`src/rtl/axi4_lite_pkg.sv`:
```
// Shared AXI4-Lite definitions: response codes and the master write state enum.
// Latency: n/a (types and constants only).
// Backpressure: n/a.
package axi4_lite_pkg;

  localparam logic [1:0] AXI_RESP_OKAY   = 2'b00;
  localparam logic [1:0] AXI_RESP_SLVERR = 2'b10;
  localparam logic [1:0] AXI_RESP_DECERR = 2'b11;

  typedef enum logic [1:0] {
    M_IDLE   = 2'd0,
    M_WRITE  = 2'd1,
    M_WAIT_B = 2'd2
  } m_axi_write_states;

endpackage

```
`src/rtl/axi4_lite_write_master_if.sv`:
```
// AXI4-Lite write channels (AW, W, B) bundled for master/slave connection.
// Latency: none, wires only.
// Backpressure: standard valid/ready on AW, W and B.
// Ports: master drives aw*/w* payload+valid and bready; slave drives awready, wready, bresp, bvalid.
interface axi4_lite_write_master_if #(
  parameter int ADDR_WIDTH = 32,
  parameter int DATA_WIDTH = 32
) ();

  logic [ADDR_WIDTH-1:0]   awaddr;
  logic                    awvalid;
  logic                    awready;
  logic [DATA_WIDTH-1:0]   wdata;
  logic [DATA_WIDTH/8-1:0] wstrb;
  logic                    wvalid;
  logic                    wready;
  logic [1:0]              bresp;
  logic                    bvalid;
  logic                    bready;

  modport master (
    output awaddr, awvalid, wdata, wstrb, wvalid, bready,
    input  awready, wready, bresp, bvalid
  );

  modport slave (
    input  awaddr, awvalid, wdata, wstrb, wvalid, bready,
    output awready, wready, bresp, bvalid
  );

endinterface

```
`src/rtl/axi4_lite_write_master.sv`:
```
// Turns a one-cycle core store request into a single AXI4-Lite write (AW+W jointly, then B).
// Latency: 4 cycles minimum from request to write_done when the slave readies AW/W a cycle after valid.
// Backpressure: holds valids/bready until handshake; stalls the core until B or timeout abort.
// Ports: clk, rst (sync, active-high); core side write_req/addr/data/strb in, stall/write_done/write_err out;
//        m_axi is the AXI4-Lite write master modport.
module axi4_lite_write_master
  import axi4_lite_pkg::*;
#(
  parameter int ADDR_WIDTH     = 32,
  parameter int DATA_WIDTH     = 32,
  parameter int TIMEOUT_CYCLES = 255
) (
  input  logic                  clk,
  input  logic                  rst,
  input  logic                  write_req,
  input  logic [ADDR_WIDTH-1:0] write_addr,
  input  logic [DATA_WIDTH-1:0] write_data,
  input  logic [3:0]            write_strb,
  output logic                  stall,
  output logic                  write_done,
  output logic                  write_err,
  axi4_lite_write_master_if.master m_axi
);

  localparam int CNT_W = $clog2(TIMEOUT_CYCLES);
  localparam logic [CNT_W-1:0] CNT_MAX = CNT_W'(TIMEOUT_CYCLES - 1);

  m_axi_write_states     state;
  logic [ADDR_WIDTH-1:0] addr_q;
  logic [DATA_WIDTH-1:0] data_q;
  logic [3:0]            strb_q;
  logic [CNT_W-1:0]      cnt_q;

  logic aw_w_hs;
  logic b_hs;
  logic timeout;

  // AXI outputs depend only on registered state so there is no input-to-output path.
  assign m_axi.awaddr  = addr_q;
  assign m_axi.wdata   = data_q;
  assign m_axi.wstrb   = strb_q;
  assign m_axi.awvalid = (state == M_WRITE);
  assign m_axi.wvalid  = (state == M_WRITE);
  assign m_axi.bready  = (state == M_WAIT_B);

  // AW and W are only ever accepted together; an AW-only ready is ignored.
  assign aw_w_hs = (state == M_WRITE) && m_axi.awready && m_axi.wready;
  assign b_hs    = (state == M_WAIT_B) && m_axi.bvalid;
  // A B handshake on the last allowed cycle wins over the abort.
  assign timeout = (state != M_IDLE) && (cnt_q == CNT_MAX) && !b_hs;

  // Gated by rst so a reset in WAIT_B never reports a response.
  assign write_done = !rst && (b_hs || timeout);
  assign write_err  = !rst && (b_hs ? (m_axi.bresp != AXI_RESP_OKAY) : timeout);

  // Released on the finishing cycle so the core advances together with write_done.
  assign stall = (state != M_IDLE) ? !(b_hs || timeout) : write_req;

  always_ff @(posedge clk) begin
    if (rst) begin
      state  <= M_IDLE;
      addr_q <= '0;
      data_q <= '0;
      strb_q <= '0;
      cnt_q  <= '0;
    end else begin
      // Saturating count of cycles spent outside IDLE.
      if (state != M_IDLE && cnt_q != CNT_MAX) begin
        cnt_q <= cnt_q + CNT_W'(1);
      end
      case (state)
        M_IDLE: begin
          if (write_req) begin
            addr_q <= write_addr;
            data_q <= write_data;
            strb_q <= write_strb;
            cnt_q  <= '0;
            state  <= M_WRITE;
          end
        end
        M_WRITE: begin
          if (timeout) begin
            state <= M_IDLE;
          end else if (aw_w_hs) begin
            state <= M_WAIT_B;
          end
        end
        M_WAIT_B: begin
          if (b_hs || timeout) begin
            state <= M_IDLE;
          end
        end
        default: state <= M_IDLE;
      endcase
    end
  end

endmodule

```
`src/flat_wrapper.sv`:
```
// flat-port wrapper written by rule: the top's interface ports become plain ports
module axi4_lite_write_master_flat import axi4_lite_pkg::*;
#(
  parameter int ADDR_WIDTH     = 32,
  parameter int DATA_WIDTH     = 32,
  parameter int TIMEOUT_CYCLES = 255
)
  (clk, rst, write_req, write_addr, write_data, write_strb, stall, write_done, write_err, m_axi_awaddr, m_axi_awvalid, m_axi_wdata, m_axi_wstrb, m_axi_wvalid, m_axi_bready, m_axi_awready, m_axi_wready, m_axi_bresp, m_axi_bvalid);
  axi4_lite_write_master_if #(.ADDR_WIDTH(ADDR_WIDTH), .DATA_WIDTH(DATA_WIDTH)) m_axi_i ();
  input  logic clk;
  input  logic rst;
  input  logic write_req;
  input  logic [ADDR_WIDTH-1:0] write_addr;
  input  logic [DATA_WIDTH-1:0] write_data;
  input  logic [3:0] write_strb;
  output logic stall;
  output logic write_done;
  output logic write_err;
  output wire logic [$bits(m_axi_i.awaddr)-1:0] m_axi_awaddr;
  output wire logic [$bits(m_axi_i.awvalid)-1:0] m_axi_awvalid;
  output wire logic [$bits(m_axi_i.wdata)-1:0] m_axi_wdata;
  output wire logic [$bits(m_axi_i.wstrb)-1:0] m_axi_wstrb;
  output wire logic [$bits(m_axi_i.wvalid)-1:0] m_axi_wvalid;
  output wire logic [$bits(m_axi_i.bready)-1:0] m_axi_bready;
  input wire logic [$bits(m_axi_i.awready)-1:0] m_axi_awready;
  input wire logic [$bits(m_axi_i.wready)-1:0] m_axi_wready;
  input wire logic [$bits(m_axi_i.bresp)-1:0] m_axi_bresp;
  input wire logic [$bits(m_axi_i.bvalid)-1:0] m_axi_bvalid;
  assign m_axi_awaddr = m_axi_i.awaddr;
  assign m_axi_awvalid = m_axi_i.awvalid;
  assign m_axi_wdata = m_axi_i.wdata;
  assign m_axi_wstrb = m_axi_i.wstrb;
  assign m_axi_wvalid = m_axi_i.wvalid;
  assign m_axi_bready = m_axi_i.bready;
  assign m_axi_i.awready = m_axi_awready;
  assign m_axi_i.wready = m_axi_wready;
  assign m_axi_i.bresp = m_axi_bresp;
  assign m_axi_i.bvalid = m_axi_bvalid;
  axi4_lite_write_master #(.ADDR_WIDTH(ADDR_WIDTH), .DATA_WIDTH(DATA_WIDTH), .TIMEOUT_CYCLES(TIMEOUT_CYCLES)) u_core (.clk(clk), .rst(rst), .write_req(write_req), .write_addr(write_addr), .write_data(write_data), .write_strb(write_strb), .stall(stall), .write_done(write_done), .write_err(write_err), .m_axi(m_axi_i));
endmodule
```
`config.mk`:
```
export PLATFORM = ihp-sg13g2
export DESIGN_NAME = axi4_lite_write_master_flat
export DESIGN_NICKNAME = d
export VERILOG_FILES = /design/src/rtl/axi4_lite_pkg.sv /design/src/rtl/axi4_lite_write_master_if.sv /design/src/rtl/axi4_lite_write_master.sv /design/src/flat_wrapper.sv
export SDC_FILE = /design/constraint.sdc
export NUM_CORES = 1
export LEC_CHECK = 0
export ABC_CLOCK_PERIOD_IN_PS = 900
export BUFFER_PORTS_ARGS = -buffer_cell sg13g2_buf_2
export CORE_UTILIZATION = 45
export DETAILED_ROUTE_END_ITERATION = 10
export PLACE_DENSITY = 0.84
export SLEW_MARGIN = 15
export SYNTH_ARGS = -nofsm -noshare
export SYNTH_HDL_FRONTEND = slang
export SYNTH_SLANG_ARGS = --single-unit
```
`constraint.sdc`:
```
create_clock -name clk -period 0.9 [get_ports clk]
set_input_delay 0.045 -clock clk [delete_from_list [all_inputs] [get_ports clk]]
set_output_delay 0.045 -clock clk [all_outputs]
set_load 0.05 [all_outputs]
```
# Yosys cells after proc, flatten, opt, wreduce, memory -nomap -nowiden
# Index checks and enable logic that the tools add are counted.
# W data, S select, Z words.
# classes
n_addsub,1
n_eq_ne,7
muxes,10
reduce_logical,17
# op_table
cell,n
$mux W8,3
$add A8 B1 Y8 const B,1
$eq A8 B8 Y1 const B,1
$logic_and A1 B1 Y1,8
$mux W2,4
$ne A8 B8 Y1 const B,1
$pmux W2 S3,1
$reduce_bool A2 Y1,2
$logic_not A1 Y1,3
$ne A3 B1 Y1 const B,1
$reduce_and A3 Y1,1
$eq A2 B1 Y1 const B,1
$eq A2 B2 Y1 const B,1
$logic_not A2 Y1,1
$mux W1,2
$ne A2 B1 Y1 const B,1
$ne A2 B2 Y1 const B,1
$reduce_and A2 Y1,1
$logic_or A1 B1 Y1,1
# word_totals
reg_bits,78
input_bits,76

# Longest topological paths before layout
# Gate-level depths: netlist of the first run.
# logic_depth
depth_word,7
ltp_mapped,7

# Least setup slack after synthesis of the first run
# OpenSTA, ideal clock, no wires.
# synth_path
kind,reg-to-output
startpoint,register u_core.state[1]
endpoint,output port write_err
t_arrival_ns,1.344
required_time_ns,0.855
setup_slack_ns,-0.489
stages_incl_launch_ff,4
n_path_buf,0
path_cell_list,dfrbpq_1 nor2b_1 a22oi_1 nor3_1
# synth_via
elab_chain_cells,6
elab_cells_between_ends,8
cone_classes,eq/ne: 1; mux: 1; reduce/logical: 6
# synth_rtl
item,line,text
"start, declared",axi4_lite_write_master.sv:28,m_axi_write_states state;
"start signal, assigned",axi4_lite_write_master.sv:61,state <= M_IDLE;
"start signal, assigned",axi4_lite_write_master.sv:78,state <= M_WRITE;
"start signal, assigned",axi4_lite_write_master.sv:83,state <= M_IDLE;
$eq A2 B2 Y1 (*),--,
via m_axi_bready,flat_wrapper.sv:24,output wire logic [$bits(m_axi_i.bready)-1:0] m_axi_bready;
$logic_and A1 B1 Y1 (*),axi4_lite_write_master.sv:48,assign b_hs = (state == M_WAIT_B) && m_axi.bvalid;
$logic_not A1 Y1,axi4_lite_write_master.sv:50,assign timeout = (state != M_IDLE) && (cnt_q == CNT_MAX) && !b_hs;
$logic_and A1 B1 Y1,axi4_lite_write_master.sv:50,
$mux W1 (*),axi4_lite_write_master.sv:54,assign write_err = !rst && (b_hs ? (m_axi.bresp != AXI_RESP_OKAY) : timeout);
$logic_and A1 B1 Y1 (*),axi4_lite_write_master.sv:54,
"end, declared",flat_wrapper.sv:18,output logic write_err;
# Mark *: on every way through the listed nets, which the timed path passes. The rest lies on a longest branch.

# Final worst setup path of the first run
# layout_path
startpoint,register u_core.cnt_q[3]
endpoint,output port write_err
# layout_via
elab_chain_cells,5
# layout_rtl
item,line,text
"start, declared",axi4_lite_write_master.sv:32,logic [CNT_W-1:0] cnt_q;
"start signal, assigned",axi4_lite_write_master.sv:69,cnt_q <= cnt_q + CNT_W'(1);
$eq A8 B8 Y1,axi4_lite_write_master.sv:50,
$logic_and A1 B1 Y1 (2 in a row),axi4_lite_write_master.sv:50,
$mux W1,axi4_lite_write_master.sv:54,
$logic_and A1 B1 Y1,axi4_lite_write_master.sv:54,
# No other way between the ends.

==> reports/metrics.csv, run 1 <==
metric,value,unit
Power Dens Cells,803,mW/mm^2
number of routed nets with antenna violations,0,
antenna violations before repair,0,
first-pass GRT wire length,27500,um
worst-path cell chain,nand3_1 -> nor4_2 -> a22oi_1 -> nor3_2 -> buf_8,
GRT Total Usage,10.6,%
WL Metal3,7740,um
Final Cell Area,0.0114,mm^2
worst hold start,m_axi_bvalid,
Crit path max-delay family,simple AND/OR/NAND/NOR gates,
reg2reg start,u_core.cnt_q[3],
internal power,7220,uW
Setup WS post-layout,-435,ps
WP data arrival,1290,ps
HP Class,in2reg,
port buffer count,149,
total congestion overflow,0,
clock transition at the registers of the reported paths,30,ps
outcome,"complete, but fails checks",
setup violators final,83,
routed len/inst,28.5,um
cell count after synthesis,360,
"most common cell after layout, fill and taps aside",buf_2,
power share of the clock group,26.8,%
FP Rows,30,
Final Hold Viols,0,
Worst Path Required,850,ps
TritonCTS Buffers,17,
wire length on Metal4,996,um
sw power,1950,uW
Peak VDD IR,0.0160,V
Pre-Repair DR Iteration Count,7,
TritonCTS clock tree,built,
combinational fraction of design power,18.6,%
largest net degree at the start of global routing,17,
proportion of layout cells with a drive suffix above 1,47.6,%
min Tclk post-route,1340,ps
Slowest cell on crit path,dfrbpq_2,
RSZ-0062 raised after global routing,yes,
DIE AREA,0.0232,mm^2
Starting DRT DRC Count,269,
count of final max-slew check failures,0,
top cell type's share of synthesized area,61.7,%
max-fanout violation count,1,
CP peak stage delay,190,ps
FF-to-FF End,u_core.cnt_q[0],
Relative slew margins,88.6,%
mapped cell area,0.00619,mm^2
crit path max fanout,2,
Layout Skew,3.61,ps
WHS Endpoint,u_core.state[1],
post-route Metal2 wirelength,12200,um
crit end category,output pin,
DR vias,3905,
dpl cell area,0.00845,mm^2
Yosys reg bits,78,
n_taps,0,
Yosys top cell by area,dfrbpq_1,
Post-Route WL,21000,um
R2R setup slack,-260,ps
syn_area_per_cell,17.2,um^2
Setup WS pre-CTS,-47.8,ps
r2r worst-path depth,8,
"commonest non-fill, non-tap cells in the layout","buf_2 (156), nand2_1 (78), tiehi (78), dfrbpq_1 (73), dlygate4sd3_1 (71)",
sequential fraction of the synthesis area,61.7,%
Reg power frac,54.6,%
gpl congestion,0.591,
DR vias/cell,5.31,
vias in the first global route,3801,
Die Y-Extent,152,um
later-pin clock latency in the skew report,330,ps
Max-Cap Viols,0,
Setup Crit Path Kind,reg2out,
post-layout util,86.4,%
# H-tree levels,4,
Sw Ratio,21.3,%
Worst Max-Slew Pin Slew,285,ps
HPWL after DPL,12300,um
Leak,0.243,uW
setup TNS,-8340,ps
Initial Util,46.8,%
final period utilization,148,%
Hold Crit Depth,4,
clock root buffer,buf_4,
synth unique cells,24,
Fill cells,403,
clock sink count,78,
Startpoint Class,flop,
main area contributors after synthesis,"dfrbpq_1 (62%), nand2_1 (17%), a21oi_1 (10%), buf_2 (1.8%), buf_1 (1.2%)",
failing checks,"max-fanout violations, negative setup slack",
Final #Nets,799,
Fmax,0.749,GHz
area grow syn2layout,84.5,%
# DRC,0,
Core ar.,0.0132,mm^2
ports placed on the boundary,150,
CTS max path bufs,2,
"non-filler cells, final",736,
crit path buf inv count,1,
ANT cells,0,
YS warnings,1,
Die Wd,152,um
Placed Instances,614,
[power groups by stage]
| stage | combinational [uW] | clock [uW] | sequential [uW] |
|---|---|---|---|
| final | 1710 | 2450 | 5010 |
| after global routing | 1800 | 2630 | 5020 |
| after CTS | 1320 | 2490 | 5000 |
| after detailed placement | 1080 | 0 | 5050 |
| after global placement | 1060 | 0 | 5040 |
| after floorplan | 344 | 0 | 5330 |
[timing repair]
| action | in CTS | in global routing |
|---|---|---|
| setup buffers | 10 | 11 |
| pin swaps | 7 | 69 |
| hold buffers | 71 | 0 |
| gates cloned | 0 | 0 |
| endpoints found under the hold margin | 70 | 0 |
| gates resized for setup | 30 | 165 |
| setup endpoints to repair | 76 | 79 |
[cell type report]
type	count	area [um^2]	share of cell area (%)
tie cells	78	566	4.95
clock buffers	30	486	4.26
inverters	3	16.3	0.143
repair buffers	292	3810	33.3
clock inverters	2	10.9	0.0953
multi-input cells	253	2710	23.7
flip-flops and latches	78	3830	33.5
[cell families (layout without fill, tap and decap cells)]
logic type	after synthesis	count (layout)	synth area share [%]
DFF	78	78	61.7
buffers and inverters	28	327	4.34
AOI/OAI and AO/OA	76	76	11.2
xor gates and xnor gates	6	6	1.41
and+or+nand+nor	171	171	21.2
other	1	78	0.117
[synthesized netlist by cell type, drive strengths merged]
library cell  count
nand2b            1
tiehi             1
a21oi            71
nor2              8
or2               1
or3               2
a22oi             2
nor2b             2
and2              3
nand2           142
o21ai             3
inv               3
nand4             1
dfrbpq           78
nand3b            2
xor2              2
nor4              3
nor3              4
nand3             2
buf              25
xnor2             4
[per-stage QoR]
| stage | power (uW) | hold WS (ps) |
|---|---|---|
| floorplan | 5680 | 151 |
| global placement | 6090 | 215 |
| detailed placement | 6130 | 220 |
| CTS | 8800 | 11.5 |
| global route | 9440 | 23.4 |
| finish | 9170 | 30.8 |
[routing by layer]
layer,up-vias,share of wire (%),GRT usage [%]
Metal1,1903,-,-
Metal2,1843,58,30.0
Metal3,155,37,14.3
Metal4,4,4.7,0.0782
Metal5,-,0.067,0
[how the worst max path moves through the flow]
stage | start | to | slack (ps) | depth (start not counted)
2_1_floorplan | u_core.cnt_q[3] | write_err | -90 | 4
3_3_place_gp | u_core.state[1] | u_core.m_axi.wdata[31] | -5 | 6
3_5_place_dp | u_core.state[1] | u_core.m_axi.wdata[21] | -50 | 6
4_1_cts | u_core.cnt_q[3] | write_err | -340 | 5
5_1_grt | u_core.cnt_q[3] | write_err | -540 | 5
6_report | u_core.cnt_q[3] | write_err | -440 | 5
[state kept, by name, summed over array words and instances (netlist names)]
name                 flops
u_core.cnt_q             8
u_core.m_axi.wstrb       4
u_core.state             2
u_core.m_axi.wdata      32
u_core.m_axi.awaddr     32
[tightest hold or removal path: stages]
cell and delay [ps]:
buf_2 70, inv_1 40, a22oi_1 120, nor3_2 50
No activity file was read; power rests on OpenSTA's default activity.
==> inputs of run 2 (changes only) <==
- ABC_AREA: unset -> 1
- CORE_UTILIZATION: 45 -> 44
- PLACE_DENSITY: 0.84 -> 0.83
- SLEW_MARGIN: 15 -> unset
==> run 2 against run 1 <==
Net effect: the run still ends with max-fanout violations, negative setup slack unresolved; sequential power up 5.4%; flip-flop and latch count is the same; first-iteration DRC count is 7.8% higher; clock power hardly changed; area after synthesis is 0.82% lower; final cell count grew 1.6%; hold slack gained 51 ps; via count fell by 0.46%; utilization down 6.1 points; critical path depth increased by 3; largest power group unchanged; highest routed layer unchanged.
==> reports/metrics.csv, run 2 <==
metric,value,unit
first-pass GRT wire length,27000,um
Final #Nets,811,
crit path max fanout,3,
clock sink count,78,
Placed Instances,626,
min Tclk post-route,1180,ps
synth unique cells,20,
GRT Total Usage,10.2,%
DR vias/cell,5.20,
top cell type's share of synthesized area,62.2,%
Die Y-Extent,153,um
vias in the first global route,3763,
cell count after synthesis,371,
most numerous cell on the critical path,nand2_2,
largest net degree at the start of global routing,17,
area grow syn2layout,74.4,%
Hold Slack,81.9,ps
antenna violations before repair,0,
Layout Skew,4.19,ps
routed len/inst,25.7,um
TritonCTS Buffers,17,
outcome,"complete, but fails checks",
gpl congestion,0.553,
YS warnings,1,
clock transition at the registers of the reported paths,30,ps
WP data arrival,1140,ps
FP Rows,30,
failing checks,"max-fanout violations, negative setup slack",
dominant synthesized flop cell,dfrbpq_1,
Yosys top cell by area,dfrbpq_1,
# H-tree levels,4,
count of final max-slew check failures,0,
HPWL after DPL,11700,um
ANT cells,0,
CP peak stage delay,180,ps
Leak,0.274,uW
crit end category,output pin,
Setup WS pre-CTS,-89.7,ps
DR vias,3887,
"commonest non-fill, non-tap cells in the layout","buf_2 (161), tiehi (78), inv_1 (75), dfrbpq_1 (73), dlygate4sd3_1 (72)",
HP Class,in2reg,
setup violators final,81,
"non-filler cells, final",748,
number of routed nets with antenna violations,0,
Initial Util,46.1,%
main area contributors after synthesis,"dfrbpq_1 (62%), a21oi_1 (11%), o21ai_1 (10%), inv_1 (6.9%), nand2_1 (1.9%)",
Crit path max-delay family,simple AND/OR/NAND/NOR gates,
sequential fraction of the synthesis area,62.2,%
Relative slew margins,92.7,%
crit path buf inv count,2,
mapped cell area,0.00614,mm^2
syn_area_per_cell,16.6,um^2
Power Dens Cells,932,mW/mm^2
Max-Cap Viols,0,
worst-path cell chain,buf_2 -> nor2b_2 -> nand2_2 -> nand4_1 -> nand2_1 -> nand2_2 -> a21oi_2 -> buf_8,
# DRC,0,
port buffer count,149,
RSZ-0062 raised after global routing,yes,
Post-Route WL,19200,um
later-pin clock latency in the skew report,330,ps
final period utilization,131,%
Core ar.,0.0133,mm^2
Pre-Repair DR Iteration Count,4,
DIE AREA,0.0235,mm^2
Final Hold Viols,0,
clock root buffer,buf_4,
total congestion overflow,0,
proportion of layout cells with a drive suffix above 1,33.7,%
"top cells by count, synth","dfrbpq_1 (78), inv_1 (78), a21oi_1 (73)",
Starting DRT DRC Count,290,
Peak VDD IR,0.0240,V
Setup Crit Path Kind,reg2out,
Worst Path Required,850,ps
ports placed on the boundary,150,
CTS max path bufs,2,
n_taps,0,
Startpoint Class,flop,
max-fanout violation count,1,
Die Wd,153,um
TritonCTS clock tree,built,
Yosys reg bits,78,
Worst Max-Slew Pin Slew,182,ps
Slowest cell on crit path,dfrbpq_1,
Setup WS post-layout,-281,ps
"most common cell after layout, fill and taps aside",buf_2,
Fmax,0.847,GHz
-- run 2: cell types whose count changed in the layout (fill, tap and decap cells not counted), moves of 7 or more --
cell / before / now
inv_1: 5 / 75
nand2_1: 78 / 8
o21ai_1: 3 / 70
a21oi_1: 13 / 69
nand2_2: 64 / 9
a21oi_2: 58 / 4
buf_16: 10 / 0
buf_8: 37 / 44
-- run 2: kinds of logic after synthesis --
group / synth area share [%]
AOI/OAI and AO/OA: 21.1
xor gates and xnor gates: 0.236
buffers and inverters: 9.99
DFF: 62.2
other: 0.118
and+or+nand+nor: 6.32
-- run 2: metrics by stage --
step	setup TNS (ps)	power (uW)	util [%]	instance area, um^2
finish	-9230	9980	80.3	10700
CTS	-9030	9770	78.3	10400
global placement	-67.9	6940	63.2	8430
detailed placement	-1830	7000	63.2	8430
global route	-14710	10300	80.3	10700
floorplan	-22.6	6340	-	6720
-- run 2: per-layer routing --
layer   up-vias  wire, um  global-route usage [%]
Metal5        -        62                       0
Metal4       10      1010                   0.253
Metal3      166      6710                    12.7
Metal2     1788     11400                    30.0
Metal1     1923         -                       -
-- run 2: worst register-to-register path, stage delays in order, from the launching register on --
cell	delay (ps)
dfrbpq_1	170
buf_1	70
nor2_2	70
buf_2	100
nand2_2	70
buf_8	100
buf_8	90
buf_8	90
o21ai_1	150
a21oi_1	100
-- run 2: worst paths after layout --
kind | end | slack (ps) | cells after the start | from
worst max register to register | u_core.m_axi.wdata[3] | -230 | 9 | u_core.state[0]
worst max-delay path | write_err | -280 | 8 | u_core.state[0]
worst min-delay path | u_core.m_axi.awaddr[16] | 80 | 5 | rst
worst min register to register | u_core.m_axi.awaddr[6] | 290 | 2 | u_core.m_axi.awaddr[6]
-- run 2: timing repair --
item                                    in CTS  in global routing
pin swaps                                   14                 23
setup buffers                               12                  8
endpoints found under the hold margin       71                  0
endpoints found under the setup margin      64                 83
hold buffers                                72                  0
resized for setup                           48                 42
-- run 2: area by class of cell --
cell class	count	area [um^2]
fillers	482	2630
clock inverters	2	10.9
tie cells	78	566
clock buffers	30	486
flip-flops and latches	78	3830
repair buffers	291	3560
multi-input cells	190	1810
inverters	79	445
-- run 2: report_power, final --
part	internal (uW)	switching, uW
Sequential	5150	129
Clock	1510	965
Combinational	904	1330
==> inputs of run 3 (changes only) <==
- PLACE_DENSITY: 0.83 -> 0.75
- SKIP_CTS_REPAIR_TIMING: unset -> 1
==> run 3 against run 2 <==
Net effect: the flow still finishes with violations (max-fanout violations, negative setup slack); clock skew is 2.6 ps higher; power is 2.3% higher; non-clock buffer count is 2 lower; clock power hardly changed; sequential share of layout area is 1.0 points lower; critical endpoint is now stall; highest routed layer unchanged.
==> reports/metrics.csv, run 3 (synthesis results as in run 2) <==
metric,value,unit
outcome,"complete, but fails checks",
failing checks,"max-fanout violations, negative setup slack",
Placed Instances,625,
later-pin clock latency in the skew report,330,ps
CP peak stage delay,200,ps
Initial Util,46.1,%
RSZ-0062 raised after global routing,yes,
Post-Route WL,18500,um
internal power,7740,uW
Fmax,0.819,GHz
routed len/inst,24.8,um
FP Rows,30,
worst-path cell chain,nand2_1 -> nor2_2 -> nand2_1 -> nand2_1 -> o21ai_1 -> buf_2,
port buffer count,149,
"commonest non-fill, non-tap cells in the layout","buf_2 (156), tiehi (78), inv_1 (77), dfrbpq_1 (75), dlygate4sd3_1 (72)",
clock sink count,78,
Peak VDD IR,0.0106,V
HPWL after DPL,11300,um
Worst Max-Slew Pin Slew,197,ps
min Tclk post-route,1220,ps
TritonCTS clock tree,built,
Relative slew margins,92.1,%
combinational fraction of design power,23.9,%
HP Class,in2reg,
Layout Skew,6.74,ps
Slowest cell on crit path,dfrbpq_2,
first-pass GRT wire length,20900,um
Starting DRT DRC Count,312,
Core ar.,0.0133,mm^2
clock root buffer,buf_4,
Fill cells,467,
Sw Ratio,24.1,%
Die Wd,153,um
clock transition at the registers of the reported paths,30,ps
crit path max fanout,4,
gpl congestion,0.558,
area grow syn2layout,79.3,%
sw power,2460,uW
# DRC,0,
Setup WS post-layout,-322,ps
DR vias/cell,5.00,
count of final max-slew check failures,0,
Total Power,10200,uW
WP data arrival,1180,ps
DR vias,3733,
"non-filler cells, final",746,
crit end category,output pin,
Final Hold Viols,0,
total congestion overflow,0,
proportion of layout cells with a drive suffix above 1,31.9,%
power share of the clock group,24.4,%
ANT cells,0,
ports placed on the boundary,150,
Pre-Repair DR Iteration Count,4,
TritonCTS Buffers,17,
# H-tree levels,4,
largest net degree at the start of global routing,17,
Setup Crit Path Kind,reg2out,
Worst Path Required,850,ps
Startpoint Class,flop,
n_taps,0,
final period utilization,136,%
setup violators final,51,
Die Y-Extent,153,um
number of routed nets with antenna violations,0,
CTS max path bufs,2,
Reg power frac,51.7,%
DIE AREA,0.0235,mm^2
Power Dens Cells,927,mW/mm^2
Leak,0.264,uW
Max-Cap Viols,0,
vias in the first global route,3157,
GRT Total Usage,7.94,%
antenna violations before repair,0,
"most common cell after layout, fill and taps aside",buf_2,
most numerous cell on the critical path,nand2_1,
max-fanout violation count,1,
Final #Nets,809,
## run 3: critical path: cells and delay by family (launching register included)
| kind | cells | cell delay [ps] |
|---|---|---|
| compound gates | 1 | 100 |
| flops | 1 | 200 |
| simple gates | 4 | 380 |
| buf+inv | 1 | 170 |
## run 3: layout make-up
cell class / count / area [um^2] / share of cell area, %
clock inverter: 2 / 10.9 / 0.0988
inverter: 79 / 437 / 3.97
timing repair buffer: 289 / 3890 / 35.4
multi-input combinational: 190 / 1790 / 16.3
clock buffer: 30 / 486 / 4.42
tie: 78 / 566 / 5.14
sequential: 78 / 3830 / 34.7
## run 3: worst paths after layout
path	startpoint	end	slack, ps	cells after the start
min reg2reg	u_core.m_axi.awaddr[25]	u_core.m_axi.awaddr[25]	290	2
max	u_core.cnt_q[1]	stall	-320	6
max reg2reg	u_core.state[1]	u_core.m_axi.wdata[3]	-140	8
min	write_req	u_core.m_axi.awaddr[24]	50	4
## run 3: stage by stage
| step | worst slack, ps | hold WS (ps) | instance area, um^2 | utilization [%] | TNS (ps) |
|---|---|---|---|---|---|
| final | -322 | 46.9 | 11000 | 82.6 | -4250 |
| after detailed placement | -56.1 | 178 | 8350 | 62.6 | -1510 |
| after CTS | -369 | -166 | 8850 | 66.4 | -3310 |
| after global routing | -411 | 34.9 | 11000 | 82.6 | -7420 |
| after floorplan | -22.6 | 97.7 | 6720 | - | -22.6 |
| after global placement | -11.0 | 174 | 8350 | 62.6 | -33.6 |
## run 3: metal layers
metal	wire, um	vias up	GRT usage [%]	share of wire, %
Metal5	7	-	0	0.038
Metal3	7200	121	13.0	39
Metal4	590	2	0	3.2
Metal2	10700	1687	19.6	58
Metal1	-	1923	-	-
## run 3: power groups by stage
stage	Clock (uW)	Combinational, uW	Sequential (uW)
finish	2490	2440	5270
global route	2680	2590	5290
CTS	2510	1660	5260
detailed placement	0	1660	5300
global placement	0	1630	5290
floorplan	0	500	5840
